===== config.mk =====
export PLATFORM = asap7
export DESIGN_NAME = poly_envelope_generator_flat
export DESIGN_NICKNAME = d
export VERILOG_FILES = /design/src/rtl/poly_envelope_generator_if.sv /design/src/rtl/poly_envelope_generator.sv /design/src/flat_wrapper.sv
export SDC_FILE = /design/constraint.sdc
export NUM_CORES = 1
export LEC_CHECK = 0
export BUFFER_PORTS_ARGS = -buffer_cell BUFx2_ASAP7_75t_R
export CAP_MARGIN = 25
export CORE_AREA = 1.2 1.2 24.2 24.4
export CORNER = WC
export CTS_CLUSTER_SIZE = 8
export DETAILED_ROUTE_END_ITERATION = 16
export DIE_AREA = 0 0 25.4 25.6
export PLACE_DENSITY = 0.7
export SYNTH_ARGS = -nofsm -noshare
export SYNTH_HDL_FRONTEND = slang
export SYNTH_SLANG_ARGS = --single-unit

===== constraint.sdc =====
# times in ps, capacitances in fF
create_clock -name clk -period 1880 [get_ports clk]
set_clock_uncertainty 15 [all_clocks]
set_input_delay 376 -clock clk [delete_from_list [all_inputs] [get_ports clk]]
set_output_delay 376 -clock clk [all_outputs]
set_load 2 [all_outputs]

===== src/rtl/poly_envelope_generator_if.sv =====
// Sample-strobe, per-voice control and amplitude bundle for the polyphonic
// envelope generator.
interface poly_envelope_generator_if #(
  parameter int VOICES  = 4,
  parameter int BITSIZE = 16
);
  logic                      sample_tick;
  logic [VOICES-1:0]         gate;
  logic [4*VOICES-1:0]       a;
  logic [4*VOICES-1:0]       d;
  logic [4*VOICES-1:0]       s;
  logic [4*VOICES-1:0]       r;
  logic [BITSIZE*VOICES-1:0] amplitude;
  logic                      out_valid;
  logic                      busy;
  logic                      overrun;

  modport master (
    output sample_tick, gate, a, d, s, r,
    input  amplitude, out_valid, busy, overrun
  );

  modport slave (
    input  sample_tick, gate, a, d, s, r,
    output amplitude, out_valid, busy, overrun
  );
endinterface


===== src/rtl/poly_envelope_generator.sv =====
// N-voice ADSR envelope generator: one shared datapath walks the voices once
// per sample tick and publishes all amplitudes together when the pass ends.
//
// state      | meaning
// -----------+--------------------------------------------------------
// ST_IDLE    | silent, accumulator held at 0, waiting for a gate rise
// ST_ATTACK  | ramping up by step(a) until full scale
// ST_DECAY   | ramping down by step(d) toward the sustain level
// ST_SUSTAIN | holding the (live) sustain level while gate is high
// ST_RELEASE | ramping down by step(r) toward 0 after gate fell
module poly_envelope_generator #(
  parameter int VOICES           = 4,
  parameter int BITSIZE          = 16,
  parameter int ACCUMULATOR_BITS = 26,
  parameter bit RETRIGGER_ZERO   = 1'b0
) (
  input  logic                        clk,
  input  logic                        reset_n,
  poly_envelope_generator_if.slave    env
);

  localparam int AB = ACCUMULATOR_BITS;
  localparam int IW = (VOICES > 1) ? $clog2(VOICES) : 1;
  localparam logic [AB:0] MAX_W    = {1'b0, {AB{1'b1}}};
  localparam logic [AB:0] STEP_ONE = (AB+1)'(1) << (AB - 1);

  typedef enum logic [2:0] {
    ST_IDLE    = 3'd0,
    ST_ATTACK  = 3'd1,
    ST_DECAY   = 3'd2,
    ST_SUSTAIN = 3'd3,
    ST_RELEASE = 3'd4
  } env_state_t;

  logic [AB-1:0]             acc_q [VOICES];
  env_state_t                st_q  [VOICES];
  logic [VOICES-1:0]         prev_q;
  logic                      busy_q;
  logic [IW-1:0]             idx_q;
  logic [BITSIZE*VOICES-1:0] amp_q;
  logic                      out_valid_q;
  logic                      overrun_q;

  logic                      g;
  logic                      rise;
  logic [3:0]                code_a, code_d, code_s, code_r;
  logic [AB:0]               step_a, step_d, step_r;
  logic [AB:0]               sus;
  logic [AB:0]               cur;
  logic [AB:0]               sum_a;
  logic [AB:0]               rt_sum;
  logic [AB-1:0]             acc_nxt;
  env_state_t                st_nxt;
  logic [BITSIZE-2:0]        snap_hi [VOICES];
  logic [BITSIZE*VOICES-1:0] snap;

  always_comb begin
    g       = env.gate[idx_q];
    rise    = g & ~prev_q[idx_q];
    code_a  = env.a[4*idx_q +: 4];
    code_d  = env.d[4*idx_q +: 4];
    code_s  = env.s[4*idx_q +: 4];
    code_r  = env.r[4*idx_q +: 4];
    step_a  = STEP_ONE >> code_a;
    step_d  = STEP_ONE >> code_d;
    step_r  = STEP_ONE >> code_r;
    sus     = (code_s == 4'hF) ? MAX_W : {1'b0, code_s, {(AB-4){1'b0}}};
    cur     = {1'b0, acc_q[idx_q]};
    sum_a   = cur + step_a;
    // A retrigger takes its first attack step immediately, like a rise from idle.
    rt_sum  = (RETRIGGER_ZERO ? '0 : cur) + step_a;
    st_nxt  = st_q[idx_q];
    acc_nxt = acc_q[idx_q];

    unique case (st_q[idx_q])
      ST_IDLE: begin
        if (rise) begin
          st_nxt  = ST_ATTACK;
          acc_nxt = step_a[AB-1:0];
        end else begin
          acc_nxt = '0;
        end
      end
      ST_ATTACK: begin
        if (!g) begin
          st_nxt = ST_RELEASE;
        end else if (sum_a >= MAX_W) begin
          st_nxt  = ST_DECAY;
          acc_nxt = MAX_W[AB-1:0];
        end else begin
          acc_nxt = sum_a[AB-1:0];
        end
      end
      ST_DECAY: begin
        if (!g) begin
          st_nxt = ST_RELEASE;
        end else if (cur <= sus + step_d) begin
          st_nxt  = ST_SUSTAIN;
          acc_nxt = sus[AB-1:0];
        end else begin
          acc_nxt = acc_q[idx_q] - step_d[AB-1:0];
        end
      end
      ST_SUSTAIN: begin
        if (!g) st_nxt = ST_RELEASE;
        else    acc_nxt = sus[AB-1:0];
      end
      ST_RELEASE: begin
        if (rise) begin
          st_nxt  = ST_ATTACK;
          acc_nxt = (rt_sum >= MAX_W) ? MAX_W[AB-1:0] : rt_sum[AB-1:0];
        end else if (cur <= step_r) begin
          st_nxt  = ST_IDLE;
          acc_nxt = '0;
        end else begin
          acc_nxt = acc_q[idx_q] - step_r[AB-1:0];
        end
      end
      default: begin
        st_nxt  = ST_IDLE;
        acc_nxt = '0;
      end
    endcase
  end

  // Snapshot includes the voice being written in the final cycle of the pass.
  always_comb begin
    snap = '0;
    for (int j = 0; j < VOICES; j++) begin
      snap_hi[j] = (IW'(j) == idx_q) ? acc_nxt[AB-1 -: BITSIZE-1]
                                     : acc_q[j][AB-1 -: BITSIZE-1];
      snap[j*BITSIZE +: BITSIZE] = {1'b0, snap_hi[j]};
    end
  end

  always_ff @(posedge clk or negedge reset_n) begin
    if (!reset_n) begin
      for (int j = 0; j < VOICES; j++) begin
        acc_q[j] <= '0;
        st_q[j]  <= ST_IDLE;
      end
      prev_q      <= '0;
      busy_q      <= 1'b0;
      idx_q       <= '0;
      amp_q       <= '0;
      out_valid_q <= 1'b0;
      overrun_q   <= 1'b0;
    end else begin
      out_valid_q <= 1'b0;
      if (busy_q) begin
        if (env.sample_tick) overrun_q <= 1'b1;
        acc_q[idx_q]  <= acc_nxt;
        st_q[idx_q]   <= st_nxt;
        prev_q[idx_q] <= g;
        if (idx_q == IW'(VOICES - 1)) begin
          busy_q      <= 1'b0;
          out_valid_q <= 1'b1;
          amp_q       <= snap;
          idx_q       <= '0;
        end else begin
          idx_q <= idx_q + 1'b1;
        end
      end else if (env.sample_tick) begin
        busy_q <= 1'b1;
        idx_q  <= '0;
      end
    end
  end

  assign env.amplitude = amp_q;
  assign env.out_valid = out_valid_q;
  assign env.busy      = busy_q;
  assign env.overrun   = overrun_q;

endmodule


===== src/flat_wrapper.sv =====
// flat-port wrapper written by rule: the top's interface ports become plain ports
module poly_envelope_generator_flat 
#(
  parameter int VOICES           = 4,
  parameter int BITSIZE          = 16,
  parameter int ACCUMULATOR_BITS = 26,
  parameter bit RETRIGGER_ZERO   = 1'b0
)
  (clk, reset_n, env_sample_tick, env_gate, env_a, env_d, env_s, env_r, env_amplitude, env_out_valid, env_busy, env_overrun);
  poly_envelope_generator_if #(.VOICES(VOICES), .BITSIZE(BITSIZE)) env_i ();
  input  logic clk;
  input  logic reset_n;
  input wire logic [$bits(env_i.sample_tick)-1:0] env_sample_tick;
  input wire logic [$bits(env_i.gate)-1:0] env_gate;
  input wire logic [$bits(env_i.a)-1:0] env_a;
  input wire logic [$bits(env_i.d)-1:0] env_d;
  input wire logic [$bits(env_i.s)-1:0] env_s;
  input wire logic [$bits(env_i.r)-1:0] env_r;
  output wire logic [$bits(env_i.amplitude)-1:0] env_amplitude;
  output wire logic [$bits(env_i.out_valid)-1:0] env_out_valid;
  output wire logic [$bits(env_i.busy)-1:0] env_busy;
  output wire logic [$bits(env_i.overrun)-1:0] env_overrun;
  assign env_i.sample_tick = env_sample_tick;
  assign env_i.gate = env_gate;
  assign env_i.a = env_a;
  assign env_i.d = env_d;
  assign env_i.s = env_s;
  assign env_i.r = env_r;
  assign env_amplitude = env_i.amplitude;
  assign env_out_valid = env_i.out_valid;
  assign env_busy = env_i.busy;
  assign env_overrun = env_i.overrun;
  poly_envelope_generator #(.VOICES(VOICES), .BITSIZE(BITSIZE), .ACCUMULATOR_BITS(ACCUMULATOR_BITS), .RETRIGGER_ZERO(RETRIGGER_ZERO)) u_core (.clk(clk), .reset_n(reset_n), .env(env_i));
endmodule

==> results.toml <==
[floorplan]
dieHeight_um = 25.6
coreArea_sq_um = 527
die_area_sq_um = 650
start_util = 0.497
die_w_um = 25.4
io_pins = 138
rows = 85

[clock_network]
clk_path_buf_depth = 2
cts_resized = 0
insertion_delay_ps = 126
htree_levels = 4
clkSlewWorstSetupHoldPaths_ps = 23
numClockSinks = 185
root_buffer = "BUFx8"
ctsHoldBuffers = 0
postCtsSetupBuffers = 0
cts_tree = "done"
cts_made_buffers = 17

[routing]
dr_total_vias = 21062
post-route-drc-count = 0
wl_per_cell_um = 3.06
drt_iter0_drc = 567
wl_um = 7150
routed_via_density = 9.02
dr.pass1.iters = 4
ant_nets = 0

[setup_path]
cp.arrival_ps = 1647
crit_fanout = 72
critPathKind = "flop to flop"
worstPathRequired_ps = 1961
critPathLaunchType = "flop"
r2r_cells = 19
critPathCaptureType = "flop"

[logic_synthesis]
yosysSeqAreaShare = 0.268
syn_avg_cell_area_sq_um = 0.134
yosysUniqueCellTypes = 52
syn_inst = 1954
async_flop_share = 1.00
yosys.area.top_type = "DFFASRHQNx1"
synth_top_area_frac = 0.268
yosysWarnings = 1
synth-seq-cells = 185
yosys-top-cells-area = "DFFASRHQNx1, NAND2x1, AND2x2, AO211x2, OA211x2"
synthFlopType = "DFFASRHQNx1"
ys_top_cells_by_count = "NAND2x1, DFFASRHQNx1, AND2x2"
syn_area_sq_um = 262
synth.most_common_cell = "NAND2x1"

[global_route]
grt_use_m2 = 0.306
overflow = 0
gr-usage-m3 = 0.260
busiest_layer = "M2"
grtUsagem4 = 0.0363
grt_pass1_wl_um = 10500
grt_pass1_vias = 17908
grt_use_total = 0.129
grt_max_degree = 80

[sta]
holdWs_ps = 68.1
maxSlewHeadroom = 0.140
fmax_mhz = 639
fin_crit_sh = 0.833
drv_slew = 0
tightest_slew_ps = 275
rsz0062_at_grt = "false"
final-hold-violation-count = 0
setup_viol = 0
layout_min_cycle_time_ps = 1566
tns_ps = 0

[cells_and_area]
n_antenna_cell = 0
fin_nets = 2228
syn2layout_area_growth_pct = 7.36
drive_above_1_share = 0.388
stdcell_area_sq_um = 281

[placed_design]
gp_congestion = 0.690
io_buffer_count = 133
placed_area_sq_um = 273
dp_hpwl_um = 5380

[status]
outcome = "finished, final reports clean"

[hold_path]
min_path_cells = 1
hold_class = "flop to flop"

[flow_run]
drv_cap = 0
==> worst max-delay path, cell delays in order (launching register included) <==
cell,delay [ps]
DFFASRHQNx1,87
BUFx5,76
INVx5,100
BUFx2,156
AOI211x1,139
OR4x1,84
AND5x1,45
NOR2x1,28
INVx1,24
FAx1,35
INVx1,31
OA211x2,63
AOI221x1,39
AO211x2,57
AOI211x1,18
OR3x1,87
INVx1,88
OA31x2,84
OA21x2,149
AOI22x1,47
==> placed cells by master (no fill, tap or decap), types with 15 or more instances in the layout <==
cell type      n
AND2x2       165
AND3x1        67
AND4x1        50
AO211x2       61
AO21x1        89
AO32x1        24
AOI211x1      63
AOI21x1       52
AOI221x1      24
AOI22x1       45
BUFx16f       16
BUFx2        148
DFFASRHQNx1  185
INVx1        135
NAND2x1      189
NAND3x1       15
NOR2x1        45
OA211x2      121
OA21x2       137
OAI21x1       20
OR2x2         40
OR3x1         35
OR4x1         44
TIEHIx1      185
XNOR2x2       65
==> sequential cells by signal, summed over array words and instances, names as in the netlist <==
| name | flops |
|---|---|
| u_core.acc_q | 104 |
| u_core.env.amplitude | 60 |
| u_core.st_q | 12 |
| u_core.prev_q | 4 |
| u_core.idx_q | 2 |
| u_core.env.busy | 1 |
| u_core.env.out_valid | 1 |
| u_core.env.overrun | 1 |
==> cells by family after synthesis <==
group                    synth area share
other                            0.000334
AND/OR/NAND/NOR                     0.240
buffers and inverters              0.0764
adder cells (fa/ha/maj)           0.00841
XOR/XNOR                           0.0437
AO/OA/AOI/OAI                       0.364
flip-flops                          0.268
==> area by class of cell <==
| type | instances | area (sq um) |
|---|---|---|
| Clock buffer | 18 | 5.51 |
| Inverter | 140 | 6.31 |
| Timing Repair Buffer | 155 | 11.7 |
| Clock inverter | 14 | 2.62 |
| Multi-Input combinational cell | 1464 | 172 |
| Sequential cell | 185 | 70.1 |
| Fill cell | 2730 | 246 |
| Tap cell | 170 | 4.96 |
| Tie cell | 189 | 8.27 |
==> per-layer routing <==
metal / share of wire / routed length [um]
M2: 0.35 / 2480
M3: 0.48 / 3460
M4: 0.14 / 999
M5: 0.029 / 207
M6: 0.00014 / 1
M7: 0.00028 / 2
==> through the flow <==
stage	util	worst slack (ps)	cells
after detailed placement	0.518	293	2303
after global routing	0.534	277	2335
after CTS	0.534	372	2335
final	0.534	314	2335
after global placement	0.518	313	2303
after floorplan	-	507	2141
==> path summary, 6_finish.rpt <==
kind | start | end | slack (ps)
worst max-delay path | u_core.idx_q[0]$_DFFE_PN0P_ | u_core.acc_q[59]$_DFFE_PN0P_ | 314
worst min register to register | u_core.acc_q[87]$_DFFE_PN0P_ | u_core.acc_q[87]$_DFFE_PN0P_ | 68
min in group asynchronous | reset_n | u_core.env.amplitude[45]$_DFFE_PN0P_ | 248
max in group asynchronous | reset_n | u_core.env.amplitude[52]$_DFFE_PN0P_ | 1183
worst min-delay path | u_core.acc_q[87]$_DFFE_PN0P_ | u_core.acc_q[87]$_DFFE_PN0P_ | 68
worst max register to register | u_core.idx_q[0]$_DFFE_PN0P_ | u_core.acc_q[59]$_DFFE_PN0P_ | 314
Power is not shown: default switching activity piles up to over one toggle a cycle in this logic, so the estimate is an artifact.
